This run uses the IHP SG13G2 PDK with a modified .lib file. The gates' delay, capacitance and power values were changed, so the results differ from those of the original IHP SG13G2. The other PDK files (.lef, .gds, wire RC) are unchanged.

--- src/rtl/rf_wb_scheduler.sv ---
// Register-file write-port scheduler: arbitrates the single write port between pipeline
// write-back and MDU results, and tracks outstanding MDU destinations for decode interlock.
module rf_wb_scheduler #(
  parameter int STARVE_LIMIT = 4,
  parameter int MAX_OUT      = 4
) (
  input  logic        clk,
  input  logic        rst,
  input  logic        iss_valid,
  input  logic [4:0]  iss_rd,
  output logic        iss_ready,
  input  logic [4:0]  rs1_addr,
  input  logic [4:0]  rs2_addr,
  input  logic [4:0]  dec_rd,
  output logic        hazard,
  input  logic        pipe_we,
  input  logic [4:0]  pipe_rd,
  input  logic [31:0] pipe_wdata,
  output logic        pipe_hold,
  input  logic        mdu_valid,
  input  logic [4:0]  mdu_rd,
  input  logic [31:0] mdu_wdata,
  output logic        mdu_ready,
  output logic        rf_we,
  output logic [4:0]  rf_rd,
  output logic [31:0] rf_wdata
);
  localparam int SW = $clog2(STARVE_LIMIT + 1);
  localparam logic [SW-1:0] STARVE_MAX  = SW'(STARVE_LIMIT);
  localparam logic [SW-1:0] STARVE_LAST = SW'(STARVE_LIMIT - 1);
  localparam logic [2:0]    OUT_MAX     = 3'(MAX_OUT);

  logic [31:0]   pending;
  logic [2:0]    out_cnt;
  logic [SW-1:0] starve_cnt;
  logic          mdu_acc, iss_acc, blocked;
  logic [31:0]   set_mask, clr_mask, eff;

  // The pipeline always wins unless it is frozen; the hold cycle belongs to the MDU.
  assign mdu_ready = !rst && (!pipe_we || pipe_hold);
  assign mdu_acc   = mdu_valid && mdu_ready;
  assign blocked   = mdu_valid && !mdu_ready;

  assign iss_ready = !rst && !(pending[iss_rd] && (iss_rd != 5'd0)) && (out_cnt < OUT_MAX);
  assign iss_acc   = iss_valid && iss_ready;

  assign set_mask = (iss_acc && (iss_rd != 5'd0)) ? (32'd1 << iss_rd) : 32'd0;
  assign clr_mask = mdu_acc ? (32'd1 << mdu_rd) : 32'd0;

  // A result landing this cycle is forwarded by the register file's write-through.
  assign eff    = pending & ~clr_mask;
  assign hazard = !rst && (((rs1_addr != 5'd0) && eff[rs1_addr]) ||
                           ((rs2_addr != 5'd0) && eff[rs2_addr]) ||
                           ((dec_rd   != 5'd0) && eff[dec_rd]));

  always_comb begin
    rf_we    = 1'b0;
    rf_rd    = 5'd0;
    rf_wdata = 32'd0;
    if (mdu_acc) begin
      rf_we    = 1'b1;
      rf_rd    = mdu_rd;
      rf_wdata = mdu_wdata;
    end else if (!rst && pipe_we && !pipe_hold) begin
      rf_we    = 1'b1;
      rf_rd    = pipe_rd;
      rf_wdata = pipe_wdata;
    end
  end

  always_ff @(posedge clk) begin
    if (rst) begin
      pending    <= 32'd0;
      out_cnt    <= 3'd0;
      starve_cnt <= '0;
      pipe_hold  <= 1'b0;
    end else begin
      pending <= (pending | set_mask) & ~clr_mask;
      case ({iss_acc, mdu_acc})
        2'b10:   out_cnt <= out_cnt + 3'd1;
        2'b01:   out_cnt <= out_cnt - 3'd1;
        default: out_cnt <= out_cnt;
      endcase
      if (blocked) begin
        if (starve_cnt != STARVE_MAX) starve_cnt <= starve_cnt + 1'b1;
      end else begin
        starve_cnt <= '0;
      end
      // Hold is one cycle wide: during hold mdu_ready is 1, so blocked cannot re-arm it.
      pipe_hold <= blocked && (starve_cnt == STARVE_LAST);
    end
  end

  a_mdu_rd_pending: assert property (@(posedge clk) disable iff (rst)
    (mdu_valid && (mdu_rd != 5'd0)) |-> pending[mdu_rd]);
  a_mdu_outstanding: assert property (@(posedge clk) disable iff (rst)
    mdu_valid |-> (out_cnt != 3'd0));
  a_pipe_rd_free: assert property (@(posedge clk) disable iff (rst)
    (pipe_we && (pipe_rd != 5'd0)) |-> !pending[pipe_rd]);
endmodule

--- config.mk ---
export PLATFORM = ihp-sg13g2
export DESIGN_NAME = rf_wb_scheduler
export DESIGN_NICKNAME = d
export VERILOG_FILES = /design/src/rtl/rf_wb_scheduler.sv
export SDC_FILE = /design/constraint.sdc
export NUM_CORES = 1
export LEC_CHECK = 0
export BUFFER_PORTS_ARGS = -buffer_cell sg13g2_buf_1
export CORE_MARGIN = 24
export CORE_UTILIZATION = 44
export CTS_CLUSTER_SIZE = 7
export DETAILED_ROUTE_END_ITERATION = 10
export LIB_FILES = /design/modified/sg13g2_stdcell_typ_1p20V_25C.lib
export PLACE_DENSITY = 0.69
export SLEW_MARGIN = 20
export SYNTH_ARGS = -nofsm -noshare
export SYNTH_HDL_FRONTEND = slang
export SYNTH_SLANG_ARGS = --single-unit
--- constraint.sdc ---
create_clock -name clk -period 3.99 [get_ports clk]
set_clock_uncertainty 0.15 [all_clocks]
set_input_delay 1.197 -clock clk [delete_from_list [all_inputs] [get_ports clk]]
set_output_delay 1.197 -clock clk [all_outputs]
set_load 0.05 [all_outputs]
--- ihp-sg13g2_excerpts/config.mk ---
# Some lines of ihp-sg13g2/config.mk
# A value set with ?= is a default, which the design's own settings replace.
export DONT_USE_CELLS += \
sg13g2_lgcp_1 \
sg13g2_sighold \
sg13g2_slgcp_1 \
sg13g2_dfrbp_2
export IO_PLACER_V ?= Metal2
export IO_PLACER_H ?= Metal3
export MIN_ROUTING_LAYER    ?= Metal2
export MAX_ROUTING_LAYER    ?= Metal5
--- ihp-sg13g2_excerpts/tech.lef ---
# Some lines of ihp-sg13g2/lef/sg13g2_tech.lef
LAYER Metal2
  TYPE ROUTING ;
  DIRECTION VERTICAL ;
  PITCH 0.48 ;
  WIDTH 0.20 ;
END Metal2
LAYER Metal3
  TYPE ROUTING ;
  DIRECTION HORIZONTAL ;
  PITCH 0.42 ;
  WIDTH 0.20 ;
END Metal3
LAYER Metal4
  TYPE ROUTING ;
  DIRECTION VERTICAL ;
  PITCH 0.48 ;
  WIDTH 0.20 ;
END Metal4
LAYER Metal5
  TYPE ROUTING ;
  DIRECTION HORIZONTAL ;
  PITCH 0.42 ;
  WIDTH 0.20 ;
END Metal5
# Some lines of ihp-sg13g2/lef/sg13g2_stdcell.lef
SITE CoreSite
  CLASS CORE ;
  SIZE 0.48 BY 3.78 ;
END CoreSite
--- ihp-sg13g2_excerpts/setRC.tcl ---
# Some lines of ihp-sg13g2/setRC.tcl
# kohm/um and pF/um, for estimates until the routed wires are extracted.
set_layer_rc -layer Metal2 -resistance 2.53519E-03 -capacitance 1.69121E-04
set_layer_rc -layer Metal3 -resistance 1.54329E-03 -capacitance 1.82832E-04
set_layer_rc -layer Metal4 -resistance 6.31424E-04 -capacitance 1.66454E-04
set_layer_rc -layer Metal5 -resistance 6.84051E-04 -capacitance 8.57431E-05
set_wire_rc -signal -resistance 2.07259E-03 -capacitance 1.73072E-04
set_wire_rc -clock -resistance 2.48603E-03 -capacitance 1.44812E-04
--- ihp-sg13g2_excerpts/modified/cells.lib ---
/* modified .lib (not the original values) */
/* Excerpt of the modified library that the flow read. It holds, for a selection of cell families,
   the type with the most instances after synthesis (run 1). It also covers part of the worst setup
   path after layout (run 1). Some of that path's arcs have their delay table, with only the index
   points near the path's slews and loads. The other tables are samples, cut to their first index
   points. Everything else is left out. */
/* /design/modified/sg13g2_stdcell_typ_1p20V_25C.lib (modified) */
library (sg13g2_stdcell_typ_1p20V_25C) {
  delay_model : table_lookup;
  capacitive_load_unit (1,pf);
  leakage_power_unit : "1pW";
  time_unit : "1ns";
  voltage_unit : "1V";
  nom_voltage : 1.2;
  power_lut_template (POWER_7x7ds1) {
    variable_1 : input_transition_time;
    variable_2 : total_output_net_capacitance;
  }
  lu_table_template (TIMING_DELAY_7x7ds1) {
    variable_1 : input_net_transition;
    variable_2 : total_output_net_capacitance;
  }
  power_lut_template (passive_POWER_7x1ds1) {
    variable_1 : input_transition_time;
  }
  cell (sg13g2_a21oi_1) {
    area : 9.072;
    pin (Y) {
      direction : "output";
      function : "!((A1*A2)+B1)";
      timing () {
        related_pin : "A1";
        timing_sense : negative_unate;
        timing_type : combinational;
        cell_fall (TIMING_DELAY_7x7ds1) {
          index_1 ("0.0186, 0.0966");
          index_2 ("0.001, 0.0234, 0.039");
          values ( \
            "0.0205333, 0.069824, 0.103118", \
            "0.035689, 0.0916692, 0.125263" \
          );
        }
      }
    }
    pin (A1) {
      direction : "input";
      capacitance : 0.00295364;
    }
    pin (A2) {
      direction : "input";
      capacitance : 0.0029885;
    }
    pin (B1) {
      direction : "input";
      capacitance : 0.00282072;
    }
  }
  cell (sg13g2_a22oi_1) {
    area : 10.8486;
    cell_leakage_power : 93.0396;
    pin (Y) {
      direction : "output";
      function : "!((A1*A2)+(B1*B2))";
      internal_power () {
        related_pin : "B2";
        rise_power (POWER_7x7ds1) {
          index_1 ("0.0186, 0.0966, 0.174");
          index_2 ("0.001, 0.0234, 0.039");
          values ( \
            "0.00264795, 0.00289799, 0.00288592", \
            "0.00237698, 0.00266661, 0.00272843", \
            "0.0024306, 0.00264675, 0.00263802" \
          );
        }
      }
    }
    pin (A1) {
      direction : "input";
      capacitance : 0.00304154;
    }
    pin (A2) {
      direction : "input";
      capacitance : 0.00303378;
    }
    pin (B1) {
      direction : "input";
      capacitance : 0.00297711;
    }
    pin (B2) {
      direction : "input";
      capacitance : 0.00295508;
    }
  }
  cell (sg13g2_and2_1) {
    area : 9.072;
    cell_leakage_power : 161.004;
    pin (X) {
      direction : "output";
      function : "(A*B)";
      timing () {
        related_pin : "A";
        timing_sense : positive_unate;
        timing_type : combinational;
        cell_rise (TIMING_DELAY_7x7ds1) {
          index_1 ("0.0186, 0.0966, 0.174");
          index_2 ("0.001, 0.0234, 0.039");
          values ( \
            "0.052375, 0.106715, 0.14124", \
            "0.0778049, 0.132914, 0.167379", \
            "0.0944927, 0.150254, 0.184898" \
          );
        }
      }
    }
    pin (A) {
      direction : "input";
      capacitance : 0.0020849;
    }
    pin (B) {
      direction : "input";
      capacitance : 0.00207962;
    }
  }
  cell (sg13g2_buf_1) {
    area : 7.2576;
    cell_leakage_power : 81.6346;
    pin (X) {
      direction : "output";
      function : "A";
      timing () {
        related_pin : "A";
        timing_sense : positive_unate;
        timing_type : combinational;
        cell_fall (TIMING_DELAY_7x7ds1) {
          index_1 ("0.0186, 0.0966");
          index_2 ("0.0234, 0.039, 0.0648");
          values ( \
            "0.0528666, 0.0699593, 0.0980823", \
            "0.0696466, 0.0867716, 0.114917" \
          );
        }
      }
    }
    pin (A) {
      direction : "input";
      capacitance : 0.00172018;
    }
  }
  cell (sg13g2_dfrbpq_1) {
    area : 48.9888;
    cell_leakage_power : 296.099;
    pin (Q) {
      direction : "output";
      function : "IQ";
      timing () {
        related_pin : "CLK";
        timing_sense : non_unate;
        timing_type : rising_edge;
        cell_rise (TIMING_DELAY_7x7ds1) {
          index_1 ("0.0186, 0.0966, 0.174");
          index_2 ("0.001, 0.0234");
          values ( \
            "0.104729, 0.148443", \
            "0.129902, 0.174", \
            "0.1471, 0.191118" \
          );
        }
      }
    }
    pin (CLK) {
      direction : "input";
      capacitance : 0.00276968;
      internal_power () {
        rise_power (passive_POWER_7x1ds1) {
          index_1 ("0.0186, 0.0966, 0.174");
          values ( \
            "0.0138085, 0.0133256, 0.0133586" \
          );
        }
      }
    }
    pin (D) {
      direction : "input";
      capacitance : 0.00141962;
    }
    pin (RESET_B) {
      direction : "input";
      capacitance : 0.00508666;
    }
    ff (IQ,IQN) {
      clear : "RESET_B'";
      clocked_on : "CLK";
      next_state : "D";
    }
  }
  cell (sg13g2_inv_1) {
    area : 5.4432;
    cell_leakage_power : 45.9923;
    pin (Y) {
      direction : "output";
      function : "!(A)";
      timing () {
        related_pin : "A";
        timing_sense : negative_unate;
        timing_type : combinational;
        cell_rise (TIMING_DELAY_7x7ds1) {
          index_1 ("0.0186, 0.0966");
          index_2 ("0.001, 0.0234");
          values ( \
            "0.0150122, 0.0619747", \
            "0.0290784, 0.0929867" \
          );
        }
      }
    }
    pin (A) {
      direction : "input";
      capacitance : 0.0028101;
    }
  }
  cell (sg13g2_mux2_1) {
    area : 18.144;
    cell_leakage_power : 179.827;
    pin (X) {
      direction : "output";
      function : "(!S*A0)+(S*A1)";
      timing () {
        related_pin : "A0";
        timing_sense : positive_unate;
        timing_type : combinational;
        cell_rise (TIMING_DELAY_7x7ds1) {
          index_1 ("0.0186, 0.0966, 0.174");
          index_2 ("0.001, 0.0234, 0.039");
          values ( \
            "0.0412141, 0.0780547, 0.101211", \
            "0.0597405, 0.0967547, 0.119962", \
            "0.0723476, 0.109828, 0.133109" \
          );
        }
      }
    }
    pin (A0) {
      direction : "input";
      capacitance : 0.00241908;
    }
    pin (A1) {
      direction : "input";
      capacitance : 0.00250961;
    }
    pin (S) {
      direction : "input";
      capacitance : 0.00439377;
    }
  }
  cell (sg13g2_nand2_1) {
    area : 7.2576;
    cell_leakage_power : 49.5598;
    pin (Y) {
      direction : "output";
      function : "!(A*B)";
    }
    pin (A) {
      direction : "input";
      capacitance : 0.00213559;
    }
    pin (B) {
      direction : "input";
      capacitance : 0.00220381;
    }
  }
  cell (sg13g2_nand3_1) {
    area : 9.072;
    pin (Y) {
      direction : "output";
      function : "!(A*B*C)";
      timing () {
        related_pin : "C";
        timing_sense : negative_unate;
        timing_type : combinational;
        cell_fall (TIMING_DELAY_7x7ds1) {
          index_1 ("0.0186, 0.0966, 0.174");
          index_2 ("0.001, 0.0234, 0.039");
          values ( \
            "0.0531505, 0.179037, 0.265462", \
            "0.0770904, 0.2081, 0.294988", \
            "0.0928968, 0.23267, 0.320703" \
          );
        }
      }
    }
    pin (A) {
      direction : "input";
      capacitance : 0.00213103;
    }
    pin (B) {
      direction : "input";
      capacitance : 0.00222702;
    }
    pin (C) {
      direction : "input";
      capacitance : 0.00220459;
    }
  }
  cell (sg13g2_nand3b_1) {
    area : 12.7008;
    pin (Y) {
      direction : "output";
      function : "!(!A_N*B*C)";
      timing () {
        related_pin : "A_N";
        timing_sense : positive_unate;
        timing_type : combinational;
        cell_rise (TIMING_DELAY_7x7ds1) {
          index_1 ("0.0186, 0.0966, 0.174");
          index_2 ("0.001, 0.0234, 0.039");
          values ( \
            "0.0510643, 0.111135, 0.151434", \
            "0.0821627, 0.142822, 0.183257", \
            "0.101912, 0.162983, 0.203471" \
          );
        }
      }
    }
    pin (A_N) {
      direction : "input";
      capacitance : 0.00164469;
    }
    pin (B) {
      direction : "input";
      capacitance : 0.00220009;
    }
    pin (C) {
      direction : "input";
      capacitance : 0.00221248;
    }
  }
  cell (sg13g2_nor2_1) {
    area : 7.2576;
    cell_leakage_power : 46.4372;
    pin (Y) {
      direction : "output";
      function : "!(A+B)";
      internal_power () {
        related_pin : "B";
        rise_power (POWER_7x7ds1) {
          index_1 ("0.0186, 0.0966");
          index_2 ("0.001, 0.0234");
          values ( \
            "0.00242614, 0.00287993", \
            "0.00233554, 0.00260482" \
          );
        }
      }
    }
    pin (A) {
      direction : "input";
      capacitance : 0.00301027;
    }
    pin (B) {
      direction : "input";
      capacitance : 0.00288987;
    }
  }
  cell (sg13g2_nor4_2) {
    area : 21.7728;
    pin (Y) {
      direction : "output";
      function : "!(A+B+C+D)";
      timing () {
        related_pin : "B";
        timing_sense : negative_unate;
        timing_type : combinational;
        cell_rise (TIMING_DELAY_7x7ds1) {
          index_1 ("0.0186, 0.0966");
          index_2 ("0.001, 0.0468");
          values ( \
            "0.0776735, 0.278283", \
            "0.0961936, 0.297773" \
          );
        }
      }
    }
    pin (A) {
      direction : "input";
      capacitance : 0.00570129;
    }
    pin (B) {
      direction : "input";
      capacitance : 0.00565999;
    }
    pin (C) {
      direction : "input";
      capacitance : 0.00561534;
    }
    pin (D) {
      direction : "input";
      capacitance : 0.00547863;
    }
  }
  cell (sg13g2_o21ai_1) {
    area : 9.072;
    cell_leakage_power : 94.98;
    pin (Y) {
      direction : "output";
      function : "!((A1+A2)*B1)";
      timing () {
        related_pin : "A1";
        timing_sense : negative_unate;
        timing_type : combinational;
        cell_rise (TIMING_DELAY_7x7ds1) {
          index_1 ("0.174, 0.3294, 0.6408");
          index_2 ("0.001, 0.0234, 0.039");
          values ( \
            "0.063775, 0.158908, 0.219407", \
            "0.0785008, 0.187332, 0.250371", \
            "0.0991547, 0.234658, 0.305607" \
          );
        }
      }
    }
    pin (A1) {
      direction : "input";
      capacitance : 0.00286582;
    }
    pin (A2) {
      direction : "input";
      capacitance : 0.00283951;
    }
    pin (B1) {
      direction : "input";
      capacitance : 0.00272819;
    }
  }
  cell (sg13g2_or2_1) {
    area : 9.072;
    cell_leakage_power : 120.64;
    pin (X) {
      direction : "output";
      function : "(A+B)";
      timing () {
        related_pin : "A";
        timing_sense : positive_unate;
        timing_type : combinational;
        cell_rise (TIMING_DELAY_7x7ds1) {
          index_1 ("0.0186, 0.0966, 0.174");
          index_2 ("0.001, 0.0234, 0.039");
          values ( \
            "0.0349474, 0.0758514, 0.10278", \
            "0.0579888, 0.0992174, 0.126179", \
            "0.0728481, 0.114616, 0.141552" \
          );
        }
      }
    }
    pin (A) {
      direction : "input";
      capacitance : 0.00251812;
    }
    pin (B) {
      direction : "input";
      capacitance : 0.00234306;
    }
  }
  cell (sg13g2_tiehi) {
    area : 7.2576;
    cell_leakage_power : 38.3236;
    pin (L_HI) {
      direction : "output";
      function : "1";
    }
  }
  cell (sg13g2_xnor2_1) {
    area : 14.5152;
    cell_leakage_power : 130.494;
    pin (Y) {
      direction : "output";
      function : "!(A^B)";
      timing () {
        related_pin : "A";
        timing_sense : non_unate;
        timing_type : combinational;
        cell_rise (TIMING_DELAY_7x7ds1) {
          index_1 ("0.0186, 0.0966, 0.174");
          index_2 ("0.001, 0.0234, 0.039");
          values ( \
            "0.0500444, 0.171502, 0.254239", \
            "0.0753828, 0.201096, 0.284169", \
            "0.0911234, 0.226658, 0.310448" \
          );
        }
      }
    }
    pin (A) {
      direction : "input";
      capacitance : 0.00618397;
    }
    pin (B) {
      direction : "input";
      capacitance : 0.00559714;
    }
  }
}
(results with the modified .lib)
## Cells and area after synthesis (run 1), for the excerpt's cell types

Instances and area:

| cell type | number | area (µm²) |
|---|---|---|
| nor2_1 | 51 | 370.1 |
| inv_1 | 51 | 277.6 |
| a22oi_1 | 44 | 477.3 |
| a21oi_1 | 43 | 390.1 |
| dfrbpq_1 | 38 | 1,861.6 |
| buf_1 | 37 | 268.5 |
| o21ai_1 | 34 | 308.4 |
| nand2_1 | 19 | 137.9 |
| mux2_1 | 18 | 326.6 |
| nand3b_1 | 10 | 127.0 |
| nand3_1 | 10 | 90.7 |
| and2_1 | 7 | 63.5 |
| or2_1 | 7 | 63.5 |
| xnor2_1 | 4 | 58.1 |
| nor4_2 | 3 | 65.3 |
| tiehi | 1 | 7.3 |
| other types (23) | 158 | 2,471.2 |
| total | 535 | 7,364.8 |

## Slew, load and delay along the final worst setup path (run 1)

Loads are pin plus wire capacitance. Wire resistance can move a delay away from a plain table lookup.

| launch | value |
|---|---|
| kind | input -> output |
| arrival at the input port | 1.1970 ns |

Arcs:

| cell type | pins | edges | input wire delay (ns) | input transition (ns) | output load (pF) | arc delay (ns) |
|---|---|---|---|---|---|---|
| buf_1 | A -> X | fall -> fall | 0.0001 | 0.0002 | 0.0258 | 0.0513 |
| nand2b_2 | A_N -> Y | fall -> fall | 0.0003 | 0.0421 | 0.0141 | 0.1166 |
| nand3b_1 | A_N -> Y | fall -> fall | 0.0002 | 0.0540 | 0.0293 | 0.2448 |
| o21ai_1 | A1 -> Y | fall -> rise | 0.0005 | 0.2414 | 0.0156 | 0.1361 |
| nand3_1 | C -> Y | rise -> fall | 0.0002 | 0.1219 | 0.0031 | 0.0946 |
| o21ai_1 | A2 -> Y | fall -> rise | 0.0000 | 0.0666 | 0.0032 | 0.0518 |
| nand3b_1 | A_N -> Y | rise -> rise | 0.0000 | 0.0414 | 0.0030 | 0.0654 |
| nand2b_1 | B -> Y | rise -> fall | 0.0000 | 0.0332 | 0.0066 | 0.0616 |
| nor4_2 | B -> Y | fall -> rise | 0.0001 | 0.0478 | 0.0039 | 0.0972 |
| a21oi_1 | A1 -> Y | rise -> fall | 0.0000 | 0.0706 | 0.0035 | 0.0367 |
| buf_1 | A -> X | fall -> fall | 0.0000 | 0.0255 | 0.0529 | 0.0860 |

| at the end point | value |
|---|---|
| data arrival time | 2.2414 ns |
| data required time | 2.6430 ns |
| path slack | 0.4016 ns |

(results with the modified .lib)
==> results.cfg, run 1 <==
[yosys]
ys_warn_count = 1
synth_simple_gate_area_share_pct = 29.9
syn_area_per_cell_um2 = 13.8
yosys-mux-area-fraction_pct = 12.5
synth_comb_area_leader = simple AND/OR/NAND/NOR gates
synth_top_area_cell = dfrbpq_1
syn_inst = 535
synth_xor_xnor_area_share_pct = 0.985
netlist_area_um2 = 7370
synth_top_area_share_pct = 25.3
yosys-top-cells-area = dfrbpq_1 (25%), mux4_1 (6.7%), a22oi_1 (6.5%), nor3_2 (6.0%), a21oi_1 (5.3%)
ys_ff_latch = 38
seq_area_frac_synth_pct = 25.3
yosysUniqueCellTypes = 39
synth_compound_area_share_pct = 17.7

[cts]
cts_inserted_buffers = 9
clk_pin_slew_worst_paths_ns = 0.02
cts_tree = done
postCtsSetupBuffers = 0
cts_max_level = 3
clk_path_buf_depth = 2
cts_hold_buf = 0
cts-root-buf = buf_4
insertion_delay_ns = 0.10
post_cts.resized_instances = 0
cts.sinks = 38

[setup_path]
slowest_delay_ns = 0.24
critPathCaptureType = output port
required_ns = 2.64
crit_buf_inv = 2
critPathSlowestCell = nand3b_1
arrival_ns = 2.24
ff2ff_setup_slack_ns = 2.75
cp-start-kind = primary input
rr_endpoint = pending[18]$_SDFF_PP0_
cp_top_family = simple AND/OR/NAND/NOR gates
critical_path.cell_chain = buf_1 -> nand2b_2 -> nand3b_1 -> o21ai_1 -> nand3_1 -> o21ai_1 -> nand3b_1 -> nand2b_1 -> nor4_2 -> a21oi_1 -> buf_1
criticalPathCategory = primary input to output port
crit_fanout = 7
r2r-start = pending[9]$_SDFF_PP0_
reg2regPathDepth = 9

[floorplanning]
taps = 0
dieArea_um2 = 31500
coreArea_um2 = 16100
die_w_um = 177
ioPinCount = 141
start_util_pct = 45.7
fp-row-count = 33
die_y_um = 177

[route]
wl_per_cell_um = 29.8
wl_metal2_um = 11700
antenna_left = 0
dr.first_iter.drc_count = 312
metal3WireLength_um = 8010
vias_per_cell = 6.47
vias = 4556
drcViolationCount = 0
dr.pass1.iters = 4
dr_wl_metal4_um = 1350
wirelength_um = 21000

[placed_design]
gp_congestion = 0.591
placed_cells = 693
io_buffers = 140
pre_cts_ws_ns = 0.416
hpwl_um = 17900

[sta]
rsz0062_at_grt = no
setup_viol = 0
hold_violations = 0
tns_ns = 0
layout_setup_ws_ns = 0.402
slew_headroom_pct = 87.9
slew_violations = 0
fanout_violations = 0
tightestPinTransition_ns = 0.302
post-route-min-period_ns = 3.59
max_freq_ghz = 0.279
min_period_over_period_pct = 89.9

[grt]
grt_pass1_wl_um = 31700
grt_pass1_vias = 4341
grtUsageTotal_pct = 9.01
grt.overflow.total = 0
grt_max_degree = 9
antenna_found_initial = 0

[pwr]
clkPwrFrac_pct = 19.7
switchingPower_w = 0.000222
leakagePower_nw = 340
comb_power_share_pct = 20.5
power_density_nw_per_um2 = 131
seqPwrFrac_pct = 59.8
p_int_w = 0.000879
switching_share_pct = 20.2
vdd.ir_drop.worst_uv = 1140

[worst_hold_path]
hp-start = starve_cnt[0]$_SDFFE_PP0P_
hold-path-cell-count = 1
min_to = starve_cnt[0]$_SDFFE_PP0P_
hp-class = flop to flop

[finish]
n_antenna_cell = 0
nets = 803
instances_no_fill = 704
drive_above_1_share_pct = 8.52
areaGrowthSynthToFinish_pct = 13.7

[job]
cap_violations = 0

[outcome]
status = finished, final reports clean
==> placed cells by master, fill, tap and decap left out, drive strengths merged, types with 11 or more instances in the layout <==
cell,Yosys,final
mux4,13,13
nor2,57,57
nand2,23,23
a21oi,43,43
nor3,37,37
dfrbpq,38,38
nor2b,17,17
a22oi,44,44
nand2b,17,17
mux2,23,23
tiehi,1,38
inv,51,51
buf,59,191
o21ai,34,34
nor4,11,11
==> synth_stat cells, drive strengths merged <==
master and number:
nand4 10, inv 51, and3 2, xnor2 4, nand3 10, a21oi 43, xor2 1, dfrbpq 38
a21o 3, nand3b 10, nor4 11, a22oi 44, nand2 23, or3 2, nand2b 17, or4 5
buf 59, nor3 37, nor2 57, mux4 13, mux2 23, tiehi 1, and2 7, or2 7
nor2b 17, o21ai 34, a221oi 6
==> metal layers <==
layer / vias up / global-route usage [%] / part of all wire [%]
Metal1: 2216 / - / -
Metal2: 2108 / 25.4 / 55
Metal3: 232 / 12.1 / 38
Metal4: 0 / 0.101 / 6.4
Metal5: - / 0 / 0
==> power by group through the flow <==
stage               clock network [W]  logic (W)  registers [W]
floorplan                           0   0.000179       0.000661
finish                       0.000217   0.000226       0.000659
CTS                          0.000220   0.000224       0.000659
global placement                    0   0.000220       0.000662
detailed placement                  0   0.000224       0.000662
global route                 0.000233   0.000243       0.000659
==> layout make-up <==
| class | count | area (um^2) |
|---|---|---|
| Fill cell | 965 | 7730 |
| Multi-Input combinational cell | 386 | 4500 |
| Sequential cell | 38 | 1860 |
| Timing Repair Buffer | 180 | 1310 |
| Inverter | 51 | 278 |
| Tie cell | 38 | 276 |
| Clock buffer | 11 | 160 |
==> worst max-delay path by stage <==
stage	from	end	slack, ns	depth (start not counted)
floorplan	mdu_rd[4]	hazard	0.66	11
global placement	mdu_rd[4]	hazard	0.46	11
detailed placement	mdu_rd[4]	hazard	0.42	11
CTS	mdu_rd[4]	hazard	0.41	11
global route	mdu_rd[4]	hazard	0.29	10
finish	mdu_rd[1]	hazard	0.40	11
==> cells by family after synthesis <==
group,count (synthesis)
muxes,36
xor gates and xnor gates,5
buffers and inverters,110
DFF,38
and+or+nand+nor,215
AOI/OAI and AO/OA,130
other,1
==> stage by stage <==
step	utilization (%)	instance area (um^2)	power, W	hold WS (ns)
3_3_place_gp	51.0	8220	0.000882	0.0254
5_1_grt	52.0	8380	0.00113	0.0500
2_1_floorplan	-	7640	0.000840	0.0192
4_1_cts	52.0	8380	0.00110	0.0394
3_5_place_dp	51.0	8220	0.000886	0.0357
6_report	52.0	8380	0.00110	0.0387
==> flip-flops by register name, summed over array words and instances (netlist names) <==
signal      count
pending        31
out_cnt         3
starve_cnt      3
pipe_hold       1
Note: power is estimated with default switching activity, not from simulation.
==> run 2: changes to the inputs <==
- ABC_AREA: unset -> 1
- PLACE_DENSITY: 0.69 -> 0.68
(results with the modified .lib)
==> run 2 against run 1 <==
  * Die area up 2.2%
  * Final area up 5.0%
  * Combinational power up 2%
  * Largest cell class unchanged
  * Sequential cell count up 1
==> results.cfg, run 2 <==
[cts]
post_cts.resized_instances = 0
cts-root-buf = buf_4
postCtsSetupBuffers = 0
cts_hold_buf = 0
cts_inserted_buffers = 9
clk_path_buf_depth = 2
cts_max_level = 3
insertion_delay_ns = 0.10
cts.sinks = 39
cts_tree = done
clk_pin_slew_worst_paths_ns = 0.02

[route]
vias = 5368
antenna_left = 0
dr.first_iter.drc_count = 419
vias_per_cell = 6.22
dr.pass1.iters = 5
metal3WireLength_um = 11000
dr_wl_metal4_um = 1420
wl_metal2_um = 10500
drcViolationCount = 0
wirelength_um = 23100
highest_layer = Metal5
wl_per_cell_um = 26.8

[yosys]
syn_area_per_cell_um2 = 11.3
netlist_area_um2 = 7590
synth.top_cells.by_count = a21oi_1 (104), o21ai_1 (101), inv_1 (99), nor2_1 (63), nand2_1 (61)
yosysMostFrequentCell = a21oi_1
ys_ff_latch = 39
ys.flop_type = dfrbpq_1
seq_area_frac_synth_pct = 25.2
synth_top_area_cell = dfrbpq_1
syn_inst = 672
yosysUniqueCellTypes = 31
yosys-top-cells-area = dfrbpq_1 (25%), a21oi_1 (12%), o21ai_1 (12%), inv_1 (7.1%), nor2_1 (6.0%)
synth_top_area_share_pct = 25.2
ys_warn_count = 1

[sta]
holdWs_ns = 0.0252
slew_headroom_pct = 87.7
tightestPinTransition_ns = 0.309
post-route-min-period_ns = 3.52
rsz0062_at_grt = no
slew_violations = 0
fanout_violations = 0
setup_viol = 0
tns_ns = 0
min_period_over_period_pct = 88.2
max_freq_ghz = 0.284
hold_violations = 0

[finish]
multiInputGateArea_um2 = 4440
nets = 963
drive_above_1_share_pct = 8.92
layout_common_cells = buf_1 (182), a21oi_1 (104), o21ai_1 (101), inv_1 (99), nor2_1 (63)
top_regs = pending x32, out_cnt x3, starve_cnt x3
layout_commonest_cell = buf_1
seqCellArea_um2 = 1910
regMostFlops = pending
n_antenna_cell = 0
areaGrowthSynthToFinish_pct = 15.9
largest_register_ffs = 32
nFillCells = 1053

[pwr]
vdd.ir_drop.worst_uv = 2260
p_int_w = 0.000863
clkPwrFrac_pct = 19.0
switching_share_pct = 22.6
power_density_nw_per_um2 = 127
comb_power_share_pct = 20.6
seqPwrFrac_pct = 60.4
leakagePower_nw = 348
switchingPower_w = 0.000252

[floorplanning]
start_util_pct = 45.1
die_w_um = 179
taps = 0
coreArea_um2 = 16800
die_y_um = 179
dieArea_um2 = 32200
fp-row-count = 34
ioPinCount = 141

[grt]
grt_pass1_wl_um = 34800
antenna_found_initial = 0
grtUsageTotal_pct = 9.58
grt.overflow.total = 0
grt_max_degree = 9
grt_pass1_vias = 5212

[setup_path]
rr_endpoint = pending[23]$_SDFF_PP0_
critPathCaptureType = output port
cp-start-kind = primary input
setup.worst_path.start = rst
reg2regPathDepth = 13
ff2ff_setup_slack_ns = 2.81
crit_fanout = 8
criticalPathCategory = primary input to output port
required_ns = 2.64
arrival_ns = 2.17
r2r-start = pending[8]$_SDFF_PP0_

[placed_design]
hpwl_um = 19800
gp_congestion = 0.602
io_buffers = 140

[job]
cap_violations = 0

[worst_hold_path]
hp-class = flop to flop
hp-start = starve_cnt[2]$_SDFFE_PP0P_
min_to = pipe_hold$_SDFF_PP0_
hold-path-cell-count = 1

[outcome]
status = finished, final reports clean
-- run 2: cell types whose count changed after synthesis, moves of 12 or more --
cell / change
nor2_1: +12
a21oi_1: +61
o21ai_1: +67
mux4_1: -13
mux2_1: -18
nand2b_1: -14
inv_1: +48
buf_1: -14
nor3_1: +17
nand2_1: +42
a22oi_1: -33
nor3_2: -23
-- run 2: cell families (layout without fill, tap and decap cells) --
group / Yosys count / count (layout) / synth area share, %
compound gates: 235 / 235 / 29.6
other cells: 1 / 39 / 0.0956
simple gates: 245 / 245 / 28.8
flops: 39 / 39 / 25.2
buf+inv: 152 / 305 / 16.3
-- run 2: layer usage --
| layer | up-vias | global-route usage [%] |
|---|---|---|
| Metal2 | 2448 | 22.3 |
| Metal3 | 298 | 16.1 |
| Metal5 | - | 0.156 |
| Metal4 | 14 | 0.541 |
| Metal1 | 2608 | - |
-- run 2: power groups by stage --
stage                     logic, W  clock network [W]  registers, W
after floorplan           0.000166                  0      0.000677
after global placement    0.000222                  0      0.000678
after detailed placement  0.000224                  0      0.000678
after CTS                 0.000225           0.000217      0.000674
after global routing      0.000247           0.000233      0.000674
final                     0.000230           0.000212      0.000674
-- run 2: critical path: stages --
cell and delay (ns):
buf_1 0.07, a21oi_2 0.03, nand2_2 0.06, nor2_2 0.06
inv_4 0.02, buf_1 0.09, buf_1 0.11, nor2_1 0.05
nor2b_1 0.10, nand2_1 0.07, o21ai_1 0.03, nand2_1 0.05
a21oi_1 0.04, o21ai_1 0.03, o21ai_1 0.03, nor2_2 0.03
a21oi_1 0.03, buf_1 0.10
-- run 2: how the worst max path moves through the flow --
| stage | end | slack [ns] | cells after the start |
|---|---|---|---|
| 2_1_floorplan | hazard | 0.66 | 17 |
| 3_3_place_gp | hazard | 0.54 | 13 |
| 3_5_place_dp | hazard | 0.50 | 18 |
| 4_1_cts | hazard | 0.50 | 18 |
| 5_1_grt | hazard | 0.37 | 18 |
| 6_report | hazard | 0.47 | 18 |
-- run 2: cell type report --
cell class / count / area share, %
inverter: 113 / 7.98
multi-input combinational: 480 / 50.4
timing repair buffer: 182 / 15.0
clock buffer: 10 / 1.65
tie: 39 / 3.22
sequential: 39 / 21.7
-- run 2: stage by stage --
| stage | instances | utilization (%) | setup WS, ns | total power, W | instance area, um^2 |
|---|---|---|---|---|---|
| 2_1_floorplan | 710 | - | 0.662 | 0.000843 | 7870 |
| 3_3_place_gp | 853 | 51.4 | 0.538 | 0.000900 | 8650 |
| 3_5_place_dp | 853 | 51.4 | 0.503 | 0.000902 | 8650 |
| 4_1_cts | 863 | 52.2 | 0.500 | 0.00112 | 8800 |
| 5_1_grt | 863 | 52.2 | 0.367 | 0.00115 | 8800 |
| 6_report | 863 | 52.2 | 0.472 | 0.00112 | 8800 |
==> run 3: changes to the inputs <==
- CORE_UTILIZATION: 44 -> 35
- PLACE_DENSITY: 0.68 -> unset
(results with the modified .lib)
==> run 3 against run 2 <==
  * Total power grew 10%
  * Routed wire length shrank 1.6%
  * Non-clock buffer count shrank 1
  * Critical path type unchanged
  * Highest routed layer unchanged
  * Combinational power is essentially flat
  * Hold slack lost 0.0061 ns
  * Sequential cell count is the same
  * Sequential share of layout area shrank 0.18 points
  * Global-route usage shrank 1.8 points
  * Fmax shrank 0.82%
  * Die area grew 19%
==> results.cfg, run 3 (synthesis results as in run 2) <==
[pwr]
clkPwrFrac_pct = 26.5
leakagePower_nw = 523
power_density_nw_per_um2 = 139
switching_share_pct = 21.0
switchingPower_w = 0.000259
p_int_w = 0.000970
finalPower_w = 0.00123
vdd.ir_drop.worst_uv = 2790
seqPwrFrac_pct = 54.9
comb_power_share_pct = 18.6

[setup_path]
critPathSlowestCell = nor2_2
criticalPathCategory = primary input to output port
arrival_ns = 2.20
crit_buf_inv = 6
slowest_delay_ns = 0.11
crit_fanout = 8
cp-start-kind = primary input
cp.depth = 18
required_ns = 2.64
setup.worst_path.start = rst
reg2regPathDepth = 12
r2r-start = pending[26]$_SDFF_PP0_
ff2ff_setup_slack_ns = 2.80
critPathCapture = hazard
cp_top_family = buffers and inverters
critical_path.cell_chain = buf_1 -> a21oi_2 -> nand2_2 -> nor2_2 -> inv_4 -> buf_1 -> buf_1 -> nor2_2 -> nor2_1 -> inv_1 -> a21oi_1 -> nor2_2 -> a21oi_1 -> o21ai_1 -> o21ai_1 -> nor2_2 -> a21oi_1 -> buf_1
critPathCaptureType = output port
rr_endpoint = pending[26]$_SDFF_PP0_

[cts]
cts_hold_buf = 0
post_cts.resized_instances = 0
cts_max_level = 3
cts_inserted_buffers = 9
cts_tree = done
clk_path_buf_depth = 2
postCtsSetupBuffers = 0
cts-root-buf = buf_8
insertion_delay_ns = 0.07
clk_pin_slew_worst_paths_ns = 0.01
cts.sinks = 39

[finish]
regMostFlops = pending
areaGrowthSynthToFinish_pct = 16.9
largest_register_ffs = 32
nets = 962
n_antenna_cell = 0
nFillCells = 1384
top_regs = pending x32, out_cnt x3, starve_cnt x3
layout_commonest_cell = buf_1
instances_no_fill = 862
layout_common_cells = buf_1 (181), a21oi_1 (104), o21ai_1 (101), inv_1 (99), nor2_1 (63)
drive_above_1_share_pct = 8.93

[placed_design]
hpwl_um = 19100
gp_congestion = 0.652
placed_cells = 852
io_buffers = 140
pre_cts_ws_ns = 0.454

[grt]
antenna_found_initial = 0
grt_pass1_wl_um = 34100
grt_pass1_vias = 4992
grt_max_degree = 9
grtUsagemetal4_pct = 0.0804
grtUsageTotal_pct = 7.76
busiest_layer = Metal2
metal3_usage_pct = 13.2
grt.overflow.total = 0
use_metal2_pct = 18.3

[sta]
setup_viol = 0
post-route-min-period_ns = 3.55
layout_setup_ws_ns = 0.443
rsz0062_at_grt = no
tightestPinTransition_ns = 0.279
hold_violations = 0
fanout_violations = 0
min_period_over_period_pct = 88.9
holdWs_ns = 0.0191
slew_violations = 0
slew_headroom_pct = 88.9
max_freq_ghz = 0.282
tns_ns = 0

[floorplanning]
ioPinCount = 141
dieArea_um2 = 38100
fp-row-count = 38
die_y_um = 195
start_util_pct = 36.0
coreArea_um2 = 21100
die_w_um = 195
taps = 0

[route]
dr.first_iter.drc_count = 474
vias_per_cell = 5.98
dr_wl_metal4_um = 1290
metal3WireLength_um = 10900
antenna_left = 0
vias = 5153
wl_per_cell_um = 26.4
drcViolationCount = 0
dr.pass1.iters = 5
wirelength_um = 22700
wl_metal2_um = 10500

[job]
cap_violations = 0

[worst_hold_path]
hp-class = flop to flop

[outcome]
status = finished, final reports clean
## run 3: metal layers
metal,vias to the layer above,share of wire (%)
Metal5,-,0.26
Metal4,8,5.7
Metal3,226,48
Metal2,2323,46
Metal1,2596,-
## run 3: cell type report
class / instances / area (um^2) / share of cell area (%)
tie: 39 / 283 / 3.19
sequential: 39 / 1910 / 21.5
multi-input combinational: 480 / 4440 / 50.0
timing repair buffer: 181 / 1310 / 14.8
clock buffer: 10 / 227 / 2.56
inverter: 113 / 702 / 7.91
## run 3: per-stage QoR
| stage | util, % | instance area (um^2) |
|---|---|---|
| floorplan | - | 7870 |
| detailed placement | 41.0 | 8650 |
| global placement | 41.0 | 8650 |
| finish | 42.1 | 8870 |
| CTS | 42.1 | 8870 |
| global route | 42.1 | 8870 |
## run 3: worst min path at each step
stage,start,end,slack (ns),depth (start not counted)
after floorplan,starve_cnt[2]$_SDFFE_PP0P_,pipe_hold$_SDFF_PP0_,0.01,1
after global placement,starve_cnt[2]$_SDFFE_PP0P_,pipe_hold$_SDFF_PP0_,0.01,1
after detailed placement,starve_cnt[2]$_SDFFE_PP0P_,pipe_hold$_SDFF_PP0_,0.02,1
after CTS,starve_cnt[2]$_SDFFE_PP0P_,pipe_hold$_SDFF_PP0_,0.02,1
after global routing,pending[11]$_SDFF_PP0_,pending[11]$_SDFF_PP0_,0.04,2
final,starve_cnt[2]$_SDFFE_PP0P_,pipe_hold$_SDFF_PP0_,0.02,1
## run 3: power by group through the flow
stage	Combinational, W	Sequential, W	Clock, W
after floorplan	0.000166	0.000677	0
after global placement	0.000224	0.000678	0
after detailed placement	0.000224	0.000678	0
after CTS	0.000225	0.000675	0.000334
after global routing	0.000248	0.000675	0.000350
final	0.000229	0.000675	0.000326
